===== config.mk =====
export PLATFORM = asap7
export DESIGN_NAME = if_fetch
export DESIGN_NICKNAME = d
export VERILOG_FILES = /design/src/rtl/if_fetch.sv
export SDC_FILE = /design/constraint.sdc
export NUM_CORES = 1
export LEC_CHECK = 0
export ABC_CLOCK_PERIOD_IN_PS = 670
export BUFFER_PORTS_ARGS = -buffer_cell BUFx2_ASAP7_75t_R
export CAP_MARGIN = 20
export CORE_ASPECT_RATIO = 0.5
export CORE_MARGIN = 1.5
export CORE_UTILIZATION = 55
export CORNER = BC
export CTS_BUF_LIST = BUFx4_ASAP7_75t_R
export DETAILED_ROUTE_END_ITERATION = 6
export PLACE_DENSITY = 0.91
export SLEW_MARGIN = 20
export SYNTH_ARGS = -nofsm -noshare
export SYNTH_HDL_FRONTEND = slang
export SYNTH_SLANG_ARGS = --single-unit

===== constraint.sdc =====
# times in ps, capacitances in fF
create_clock -name clk -period 670 [get_ports clk]
set_clock_uncertainty 20 [all_clocks]
set_input_delay 67 -clock clk [delete_from_list [all_inputs] [get_ports clk]]
set_output_delay 67 -clock clk [all_outputs]
set_load 5 [all_outputs]

===== src/rtl/if_fetch.sv =====
// if_fetch: instruction-fetch stage owning the PC, issuing req/ack word fetches
// and presenting PC_F/Instr_F/PC_Plus4_F to the IF/ID register.
module if_fetch #(
    parameter logic [31:0] RESET_PC = 32'h0000_0000
) (
    input  logic        clk,
    input  logic        reset,
    input  logic        StallF,
    input  logic        PCSrcD,
    input  logic [31:0] PCBranchD,
    input  logic        JumpD,
    input  logic [31:0] PCJumpD,
    output logic        IMemReq,
    output logic [31:0] IMemAddr,
    input  logic        IMemAck,
    input  logic [31:0] IMemRData,
    output logic [31:0] PC_F,
    output logic [31:0] Instr_F,
    output logic [31:0] PC_Plus4_F,
    output logic        Valid_F
);
    typedef enum logic [1:0] {IDLE, BUSY, DRAIN} state_t;
    state_t state, state_n;
    logic [31:0] pc, req_addr, target;
    logic redirect, slot_free, capture, load_req;

    always_comb begin
        redirect  = PCSrcD || JumpD;
        target    = PCSrcD ? PCBranchD : PCJumpD;
        slot_free = !Valid_F || !StallF;
        // Reset gating keeps a late ack from being mistaken for a live fetch.
        IMemReq   = !reset && (state != IDLE || (slot_free && !redirect));
        IMemAddr  = state == IDLE ? pc : req_addr;
        capture   = IMemReq && IMemAck && !redirect && state != DRAIN;
        load_req  = state == IDLE && IMemReq && !IMemAck;
        state_n   = state == IDLE ? (load_req ? BUSY : IDLE) :
                    IMemAck ? IDLE :
                    (state == BUSY && redirect) ? DRAIN : state;
    end

    always_ff @(posedge clk) begin
        if (reset) begin
            state      <= IDLE;
            pc         <= RESET_PC;
            req_addr   <= 32'h0;
            Valid_F    <= 1'b0;
            Instr_F    <= 32'h0;
            PC_F       <= RESET_PC;
            PC_Plus4_F <= RESET_PC + 32'd4;
        end else begin
            state <= state_n;
            if (load_req)
                req_addr <= pc;
            if (Valid_F && !StallF)
                Valid_F <= 1'b0;
            if (capture) begin
                Instr_F    <= IMemRData;
                PC_F       <= IMemAddr;
                PC_Plus4_F <= IMemAddr + 32'd4;
                Valid_F    <= 1'b1;
                pc         <= IMemAddr + 32'd4;
            end
            if (redirect) begin
                Valid_F <= 1'b0;
                pc      <= target;
            end
        end
    end
endmodule


==> impl_metrics.tcl, run 1 <==
set metrics [dict create \
    status "complete, no violations" \
    drc 0 \
    clk_latency_ps 58 \
    grt_max_degree 77 \
    fillCellCount 1122 \
    slew_headroom_pct 30.41 \
    synth_adder_area_share_pct 0 \
    worstHoldPathCells 3 \
    io_pins 232 \
    start_util_pct 56.35 \
    vias 10360 \
    gp_congestion 0.6070 \
    numCtsBuffers 17 \
    yosys_warnings 1 \
    synth_ff_type "DFFHQNx1" \
    p_leak_nw 90.82 \
    reg2reg_slack_ps 241 \
    htreeDepth 4 \
    maxSlewViolCount 0 \
    hp-start "PCBranchD[7]" \
    holdBufCountCts 0 \
    clockBufferDepth 2 \
    synth_comb_area_leader "compound AO/OA/AOI/OAI gates" \
    clkTransAtPathRegs_ps 20 \
    synth_fp_nets 1107 \
    avgViaCountPerCell 8.114 \
    synth-seq-cells 161 \
    arrival_ps 357 \
    synth.area.top_cells "DFFHQNx1 (37%), OA211x2 (9.9%), INVx1 (5.5%)" \
    synth-compound-area-share_pct 32.01 \
    grt_pass1_wl_um 5003 \
    area_growth_pct 12.78 \
    critPathLaunchType "flip-flop" \
    final_hold_viol_count 0 \
    fin_hold_ws_ps 5.474 \
    synthSimpleGateAreaFrac_pct 19.62 \
    crit_chain "BUFx3, NAND2x1, BUFx3, AO21x1, INVx1, BUFx2" \
    r2r_cells 6 \
    utilization_pct 63.55 \
    max_freq_mhz 2252 \
    die_area_um2 337.8 \
    cap_violations 0 \
    min_period_ps 444.1 \
    m3_length_um 1585 \
    hpwl_um 2443 \
    clkSinkCount 161 \
    fin_setup_tns_ps 0 \
    cts_root_buf "BUFx4" \
    worst_pin_slew_ps 222.7 \
    m2_length_um 1081 \
    synth_top_area_share_pct 36.81 \
    syn_inst 1005 \
    crit_fanout 34 \
    powerDensity_mw_per_mm2 5348 \
    mappedNetlistArea_um2 127.5 \
    initialDrtViolationCount 262 \
    fin_crit_sh_pct 66.29 \
    cts_setup_buffers 0 \
    seq_area_frac_synth_pct 36.81 \
    m4_length_um 448 \
    r2r_start "state[0]" \
    criticalPathCategory "reg -> out" \
    cp.required_ps 583 \
    wl_per_cell_um 2.580 \
    wl_um 3295 \
    cts_tree "done" \
    ctsResizeCount 0 \
    ys_types 46 \
    diodes 0 \
    core.rowCount 39 \
    setup_violations 0 \
    synth.largest_area_cell "DFFHQNx1" \
    post-place-ws_ps 217.2 \
    detail_route.first_pass.iterations 4 \
    hold_end "pc[7]" \
    timing.rr.end "req_addr[14]" \
    drive_gt1_share_pct 46.62 \
    async_flop_share_pct 0 \
    coreArea_um2 226.3 \
    die_w_um 24.53 \
    hold_path.class "in -> reg" \
    grt_pass1_vias 9425 \
    cp_common_cell "BUFx3" \
    rsz0062_at_grt "no" \
    grtUsageTotal_pct 11.39 \
    vdd_drop_max_v 0.003005 \
    avgSynthCellArea_um2 0.1269 \
    slowest_delay_ps 93 \
    crit_path_end_kind "output pin" \
    grt.overflow.total 0 \
    fin_ws_ps 225.9 \
    crit_slowest_cell "DFFHQNx1" \
    synthXorXnorAreaFrac_pct 0.6288 \
    port-buffer-count 231 \
    final_nets 1288 \
    ant_nets 0 \
    die_h_um 13.77 \
]
[state kept, by name, summed over array words and instances (netlist names)]
name / count
Instr_F: 32
PC_F: 32
pc: 32
req_addr: 32
PC_Plus4_F: 30
state: 2
Valid_F: 1
[per-stage QoR]
step,area [um2],std cells,power [mW]
final,143.8,1277,0.7693
after global routing,143.8,1277,0.7851
after CTS,143.8,1277,0.7684
after detailed placement,140.9,1245,0.5681
after global placement,140.9,1245,0.5661
after floorplan,127.5,1005,0.5270
[cell families after synthesis]
| group | count (synthesis) |
|---|---|
| DFF | 161 |
| buffers and inverters | 244 |
| AOI/OAI and AO/OA | 327 |
| and+or+nand+nor | 268 |
| xor gates and xnor gates | 5 |
[placed cells by master (no fill, tap or decap), types with 4 or more instances in the layout]
master    synthesis  routed
AND4x1           13      13
AND3x1           49      49
BUFx3             7       7
OA21x2           48      48
AO221x1          13      13
INVx1           160     159
AOI211x1         26      26
DFFHQNx1        161     161
INVx3             2       4
AOI221x1          5       5
OA22x2            7       7
BUFx2            62     231
BUFx4             0      20
OA211x2         108     108
AO21x1           62      62
AND2x2           37      37
INVx2             5      12
OR2x2            34      34
OA31x2           21      21
AOI21x1          17      17
XNOR2x2           5       5
OR4x1             5       4
AO22x1            4       4
NOR2x1           24      24
NAND2x1          76      76
AO21x2            5       5
AND5x1            4       4
OR3x1            11      11
[where the power goes]
part	internal, mW	total, mW	switching [mW]
clock	0.0791	0.214	0.135
combinational	0.0721	0.165	0.0929
sequential	0.379	0.390	0.0117
[worst max-delay path, delay by kind of cell (launching register included)]
family,cells,cell delay (ps)
AND/OR/NAND/NOR,1,20
flip-flops,1,93
AO/OA/AOI/OAI,1,34
buffers and inverters,4,136
[how the worst max path moves through the flow]
stage / from / to / slack (ps)
floorplan: state[0] / PC_Plus4_F[27] / 401
global placement: reset / pc[27] / 221
detailed placement: reset / pc[24] / 217
CTS: state[0] / IMemAddr[25] / 232
global route: state[0] / IMemAddr[25] / 215
finish: state[0] / IMemAddr[25] / 226
[synth_stat cells (all sizes together), types with 7 or more instances]
| library cell | count |
|---|---|
| INV | 167 |
| OA211 | 108 |
| DFFHQN | 161 |
| AND2 | 38 |
| OA22 | 7 |
| NOR2 | 24 |
| NAND2 | 76 |
| OA21 | 48 |
| AO21 | 67 |
| OA31 | 21 |
| BUF | 77 |
| AND3 | 53 |
| AO221 | 13 |
| OR2 | 34 |
| AND4 | 14 |
| AOI211 | 26 |
| AOI21 | 17 |
| OR3 | 11 |
[routing by layer]
layer,track usage [%],up-vias,part of all wire [%]
M5,3.817,2,5.5
M3,23.11,983,48
M1,-,3822,-
M6,0,0,0
M2,24.60,5336,33
M4,4.060,218,14
M7,0,-,0
[final cells by class]
type / instances / area, um2 / share of cell area (%)
clock buffers: 20 / 2.041 / 1.419
well taps: 78 / 2.274 / 1.581
inverters: 167 / 7.450 / 5.180
repair buffers: 239 / 17.60 / 12.24
clock inverters: 12 / 0.8602 / 0.5981
flip-flops and latches: 161 / 46.95 / 32.64
multi-input cells: 600 / 66.66 / 46.35
(Power assumes the default switching activity.)
==> inputs of run 2 (changes only) <==
--- a/config.mk
+++ b/config.mk
@@ -5,7 +5,8 @@
 export SDC_FILE = /design/constraint.sdc
 export NUM_CORES = 1
 export LEC_CHECK = 0
-export ABC_CLOCK_PERIOD_IN_PS = 670
+export ABC_AREA = 1
+export ABC_CLOCK_PERIOD_IN_PS = 445
 export BUFFER_PORTS_ARGS = -buffer_cell BUFx2_ASAP7_75t_R
 export CAP_MARGIN = 20
 export CORE_ASPECT_RATIO = 0.5
@@ -14,7 +15,7 @@
 export CORNER = BC
 export CTS_BUF_LIST = BUFx4_ASAP7_75t_R
 export DETAILED_ROUTE_END_ITERATION = 6
-export PLACE_DENSITY = 0.91
+export PLACE_DENSITY = 0.9
 export SLEW_MARGIN = 20
 export SYNTH_ARGS = -nofsm -noshare
 export SYNTH_HDL_FRONTEND = slang
==> constraint.sdc (replaced) <==
# times in ps, capacitances in fF
create_clock -name clk -period 445 [get_ports clk]
set_clock_uncertainty 20 [all_clocks]
set_input_delay 44.5 -clock clk [delete_from_list [all_inputs] [get_ports clk]]
set_output_delay 44.5 -clock clk [all_outputs]
set_load 5 [all_outputs]
==> run 2 against run 1 <==
Final area rose by 20%; core utilization rose by 4.5 points; global-route usage rose by 1.5 points; routed wire length rose by 25%; sequential share of layout area fell by 5.3 points; synthesized cell count rose by 21%; via count rose by 19%; final cell count rose by 29%; clock power rose by 51%.
==> impl_metrics.tcl, run 2 <==
set metrics [dict create \
    drive_gt1_share_pct 43.18 \
    clockBufferDepth 2 \
    coreArea_um2 252.9 \
    die_h_um 14.45 \
    vias 12290 \
    numCtsBuffers 17 \
    synth_top_area_share_pct 32.54 \
    synth.area.top_cells "DFFHQNx1 (33%), OA21x2 (12%), NAND2x1 (9.0%)" \
    initialDrtViolationCount 160 \
    maxSlewViolCount 0 \
    start_util_pct 57.05 \
    io_pins 232 \
    final_nets 1651 \
    vdd_drop_max_v 0.003181 \
    htreeDepth 4 \
    drc 0 \
    cts_tree "done" \
    status "complete, no violations" \
    rsz0062_at_grt "no" \
    die_w_um 25.90 \
    cap_violations 0 \
    critPathLaunchType "flip-flop" \
    min_period_ps 385.9 \
    avgSynthCellArea_um2 0.1186 \
    crit_fanout 33 \
    synth.most_common_cell "INVx1" \
    grt_max_degree 112 \
    detail_route.first_pass.iterations 4 \
    grt_pass1_vias 10870 \
    seq_area_frac_synth_pct 32.54 \
    seqPwrFrac_pct 48.5 \
    grtUsageTotal_pct 12.92 \
    clkPwrFrac_pct 27.3 \
    fin_setup_tns_ps 0 \
    max_freq_mhz 2591 \
    area_growth_pct 19.28 \
    mostFrequentLayoutCells "BUFx2 (373), INVx1 (183), OA21x2 (167), DFFHQNx1 (159), NAND2x1 (149)" \
    utilization_pct 68.05 \
    die_area_um2 374.4 \
    hpwl_um 2998 \
    share_comb_of_total_power_pct 24.2 \
    ctsResizeCount 0 \
    synth_ff_type "DFFHQNx1" \
    slew_headroom_pct 46.39 \
    crit_path_end_kind "output pin" \
    wl_per_cell_um 2.510 \
    setup_violations 0 \
    ant_nets 0 \
    switching_share_pct 33.37 \
    mappedNetlistArea_um2 144.3 \
    final_hold_viol_count 0 \
    grt_pass1_wl_um 6096 \
    synth.largest_area_cell "DFFHQNx1" \
    grt.overflow.total 0 \
    clk_latency_ps 59 \
    fin_crit_sh_pct 86.72 \
    p_sw_uw 396.6 \
    final_common_cell "BUFx2" \
    synth_fp_nets 1318 \
    wl_um 4124 \
    async_flop_share_pct 0 \
    clkSinkCount 161 \
    hold_path.class "in -> reg" \
    syn_inst 1216 \
    powerDensity_mw_per_mm2 6907 \
    ys_types 29 \
    port-buffer-count 231 \
    cp.required_ps 381 \
    arrival_ps 321 \
    diodes 0 \
    core.rowCount 41 \
    synth-seq-cells 161 \
    internal_power_uw 791.8 \
    criticalPathCategory "reg -> out" \
    worst_pin_slew_ps 171.6 \
    p_leak_nw 111.2 \
    avgViaCountPerCell 7.481 \
    synth_commonest_cells "INVx1 (184), OA21x2 (167), DFFHQNx1 (161)" \
    fillCellCount 1177 \
    gp_congestion 0.6454 \
    clkTransAtPathRegs_ps 20 \
    cts_root_buf "BUFx4" \
    yosys_warnings 1 \
]
-- run 2: changes by cell type after synthesis, sizes merged, moves of 18 or more --
cell and change:
NAND3 +29, OAI21 +20, OR2 -27, NAND2 +93
NOR2 +134, AOI211 -26, OA21 +119, NOR3 +18
AND2 -28, INV +21, AOI21 +75, AND3 -48
OA31 -21, OA211 -92
-- run 2: layout make-up --
| cell class | count | area (um2) | area share [%] |
|---|---|---|---|
| clock buffer | 17 | 1.735 | 1.008 |
| multi-input combinational | 788 | 82.17 | 47.75 |
| inverter | 188 | 8.296 | 4.821 |
| tap | 82 | 2.391 | 1.390 |
| sequential | 161 | 46.98 | 27.30 |
| timing repair buffer | 393 | 29.35 | 17.06 |
| clock inverter | 14 | 1.152 | 0.6694 |
-- run 2: kinds of logic (layout without fill, tap and decap cells) --
group | after synthesis | after routing | share of synthesized area (%)
XOR/XNOR | 11 | 11 | 1.263
AO/OA/AOI/OAI | 377 | 377 | 27.45
buffers and inverters | 267 | 612 | 10.49
flip-flops | 161 | 161 | 32.54
AND/OR/NAND/NOR | 400 | 400 | 28.25
-- run 2: final timing paths --
kind                startpoint           end  slack [ps]  cells past startpoint
hold / removal      PCJumpD[1]         pc[1]           5                      5
setup / recovery      state[0]  IMemAddr[10]          59                      5
hold reg to reg   req_addr[23]  req_addr[23]          18                      1
setup reg to reg      state[0]    Instr_F[5]          61                     10
-- run 2: through the flow --
stage          std cells  hold WS (ps)  setup WS, ps  instance area, um2  total power [mW]
3_3_place_gp        1469         17.30         84.17               158.5            0.8503
4_1_cts             1634       0.03499         64.32               171.2             1.181
5_1_grt             1643       0.07089         51.07               172.1             1.212
6_report            1643         4.568         59.10               172.1             1.189
3_5_place_dp        1469         17.67         81.16               158.5            0.8530
2_1_floorplan       1216         16.53         181.6               144.3            0.7945
-- run 2: power groups by stage --
stage               clock [mW]  combinational (mW)  sequential [mW]
finish                   0.324               0.288            0.577
detailed placement           0               0.255            0.598
global placement             0               0.253            0.598
global route             0.338               0.296            0.577
CTS                      0.323               0.281            0.577
floorplan                    0               0.199            0.596
-- run 2: worst max-delay path: stages, from the launching register on --
cell and delay (ps):
DFFHQNx2 81, BUFx3 55, NAND3x1 44, INVx1 12, NOR2x1 25, BUFx2 27
-- run 2: timing repair --
| item | in CTS | in global routing |
|---|---|---|
| endpoints found under the setup margin | 0 | 0 |
| endpoints found under the hold margin | 65 | 7 |
| hold buffers | 134 | 8 |
| setup buffers | 0 | 0 |
-- run 2: layer usage --
layer,vias up,part of all wire [%],track usage (%),routed length (um)
M1,4512,-,-,-
M3,1189,45,24.39,1865
M7,-,0,0,0
M6,0,0.073,0,3
M5,4,4.1,3.542,170
M4,206,17,6.230,710
M2,6380,33,29.20,1374
==> inputs of run 3 (changes only) <==
--- a/config.mk
+++ b/config.mk
@@ -6,16 +6,16 @@
 export NUM_CORES = 1
 export LEC_CHECK = 0
 export ABC_AREA = 1
-export ABC_CLOCK_PERIOD_IN_PS = 445
+export ABC_CLOCK_PERIOD_IN_PS = 330
 export BUFFER_PORTS_ARGS = -buffer_cell BUFx2_ASAP7_75t_R
 export CAP_MARGIN = 20
 export CORE_ASPECT_RATIO = 0.5
 export CORE_MARGIN = 1.5
-export CORE_UTILIZATION = 55
+export CORE_UTILIZATION = 52
 export CORNER = BC
 export CTS_BUF_LIST = BUFx4_ASAP7_75t_R
 export DETAILED_ROUTE_END_ITERATION = 6
-export PLACE_DENSITY = 0.9
+export PLACE_DENSITY = 0.89
 export SLEW_MARGIN = 20
 export SYNTH_ARGS = -nofsm -noshare
 export SYNTH_HDL_FRONTEND = slang
==> constraint.sdc (replaced) <==
# times in ps, capacitances in fF
create_clock -name clk -period 330 [get_ports clk]
set_clock_uncertainty 20 [all_clocks]
set_input_delay 33 -clock clk [delete_from_list [all_inputs] [get_ports clk]]
set_output_delay 33 -clock clk [all_outputs]
set_load 5 [all_outputs]
==> run 3 against run 2 <==
Routed wire length up 5.0%; sequential share of layout area is 1.7 points lower; die area rose by 4.8%; clock power increased by 51%; critical path type is now reg -> reg; largest power group unchanged; highest routed layer unchanged.
==> impl_metrics.tcl, run 3 (synthesis results as in run 2) <==
set metrics [dict create \
    clkTransAtPathRegs_ps 23 \
    htreeDepth 4 \
    grt_max_degree 72 \
    critPathLaunchType "flip-flop" \
    initialDrtViolationCount 291 \
    cts_tree "done" \
    crit_path_end_kind "flip-flop" \
    final_hold_viol_count 0 \
    slowest_delay_ps 52 \
    final_cells 1777 \
    wl_um 4330 \
    seqPwrFrac_pct 45.9 \
    p_sw_uw 584.5 \
    share_comb_of_total_power_pct 25.2 \
    setup_violations 0 \
    cp_common_cell "NOR2x1" \
    max_freq_mhz 3037 \
    drive_gt1_share_pct 47.72 \
    fillCellCount 1093 \
    grt_pass1_wl_um 6446 \
    cts_root_buf "BUFx4" \
    min_period_ps 329.2 \
    arrival_ps 358 \
    avgViaCountPerCell 7.203 \
    fin_crit_sh_pct 99.77 \
    placed_area_um2 160.0 \
    r2r_cells 13 \
    switching_share_pct 34.53 \
    powerDensity_mw_per_mm2 9213 \
    clk_latency_ps 63 \
    wl_per_cell_um 2.437 \
    clkSinkCount 161 \
    ant_nets 0 \
    p_leak_nw 119.9 \
    ff_latch_area_um2 46.98 \
    drc 0 \
    io_pins 232 \
    r2r_start "state[0]" \
    diodes 0 \
    numCtsBuffers 17 \
    hpwl_um 2954 \
    die_w_um 26.55 \
    status "complete, no violations" \
    mostFrequentLayoutCells "BUFx2 (486), INVx1 (183), OA21x2 (167), DFFHQNx1 (159), NAND2x1 (147)" \
    timing.rr.end "pc[26]" \
    worst-path-buf-inv 3 \
    core.rowCount 43 \
    gp_congestion 0.6370 \
    hold_end "pc[0]" \
    reg2reg_slack_ps 0.8 \
    maxSlewViolCount 0 \
    crit_family "simple AND/OR/NAND/NOR gates" \
    crit_slowest_cell "DFFHQNx2" \
    worst_pin_slew_ps 224.3 \
    crit_fanout 33 \
    dp.cells 1485 \
    vias 12800 \
    cp.required_ps 359 \
    criticalPathCategory "reg -> reg" \
    hold_path.class "in -> reg" \
    grt_pass1_vias 12100 \
    die_h_um 14.78 \
    coreArea_um2 272.7 \
    final_common_cell "BUFx2" \
    port-buffer-count 231 \
    area_growth_pct 27.36 \
    fin_area_um2 183.7 \
    internal_power_mw 1.108 \
    clockBufferDepth 2 \
    detail_route.first_pass.iterations 4 \
    hp-start "PCJumpD[0]" \
    grtUsageTotal_pct 13.15 \
    multi_input_area_um2 82.42 \
    clkPwrFrac_pct 29.0 \
    slew_headroom_pct 29.92 \
    worstHoldPathCells 6 \
    cap_violations 0 \
    final_nets 1780 \
    die_area_um2 392.4 \
    cp.depth 13 \
    vdd_drop_max_v 0.004905 \
    start_util_pct 52.90 \
    grt.overflow.total 0 \
    crit_chain "BUFx6f, NAND3x1, INVx1, NOR2x1, NAND2x1, NOR2x1, NAND2x1, NOR2x1, AOI21x1, NOR2x1, OAI21x1, BUFx2, AOI21x1" \
]
-- run 3: cell count changes in the layout (fill, tap and decap cells not counted), sizes merged --
cell,delta
CKINVDC,+5
BUF,+129
INV,-4
-- run 3: how the worst max path moves through the flow --
stage / from / endpoint / slack [ps]
finish: state[0] / pc[26] / 0.8
global route: state[0] / pc[29] / -1
CTS: state[1] / pc[29] / 10
detailed placement: state[1] / PC_Plus4_F[29] / 29
global placement: state[0] / PC_F[7] / 30
floorplan: state[1] / pc[19] / 67
-- run 3: per-layer routing --
| metal | wire, um | global-route usage (%) |
|---|---|---|
| M4 | 662 | 5.331 |
| M5 | 261 | 4.830 |
| M3 | 2044 | 26.39 |
| M6 | 1 | 0 |
| M7 | 0 | 0 |
| M2 | 1360 | 27.65 |
-- run 3: timing repair --
action                                 CTS  global route
gates resized for setup                  0             5
endpoints found under the hold margin   67            10
setup buffers                            0             5
setup endpoints to repair                0             7
hold buffers                           245            10
-- run 3: power groups by stage --
stage                     registers (mW)  logic (mW)  clock network, mW
after floorplan                    0.803       0.268                  0
after global placement             0.805       0.342                  0
after detailed placement           0.805       0.346                  0
after CTS                          0.776       0.412              0.486
after global routing               0.777       0.438              0.510
final                              0.776       0.426              0.490
-- run 3: final cells by class --
class                   count  area share, %
well taps                  86          1.365
multi-input cells         788          44.86
clock inverters            15          1.428
inverters                 188          4.516
clock buffers              17         0.9444
flip-flops and latches    161          25.57
repair buffers            522          21.32
-- run 3: worst register-to-register path, stage by stage, from the launching register on --
cell and delay (ps):
DFFHQNx2 52, BUFx6f 27, NAND3x1 56, INVx1 11, NOR2x1 25, NAND2x1 14, NOR2x1 10, NAND2x1 14
NOR2x1 21, AOI21x1 14, NOR2x1 17, OAI21x1 10, BUFx2 16, AOI21x1 8
-- run 3: stage by stage --
| step | total power [mW] | hold slack [ps] | setup TNS [ps] | util [%] | setup WS (ps) |
|---|---|---|---|---|---|
| 5_1_grt | 1.726 | 0.06141 | -0.9715 | 67.37 | -0.9715 |
| 3_3_place_gp | 1.147 | 17.24 | 0 | 58.66 | 30.38 |
| 6_report | 1.693 | 2.509 | 0 | 67.37 | 0.7682 |
| 4_1_cts | 1.674 | 0.06910 | 0 | 66.81 | 10.15 |
| 3_5_place_dp | 1.151 | 17.70 | 0 | 58.66 | 28.93 |
| 2_1_floorplan | 1.071 | 16.53 | 0 | - | 66.61 |
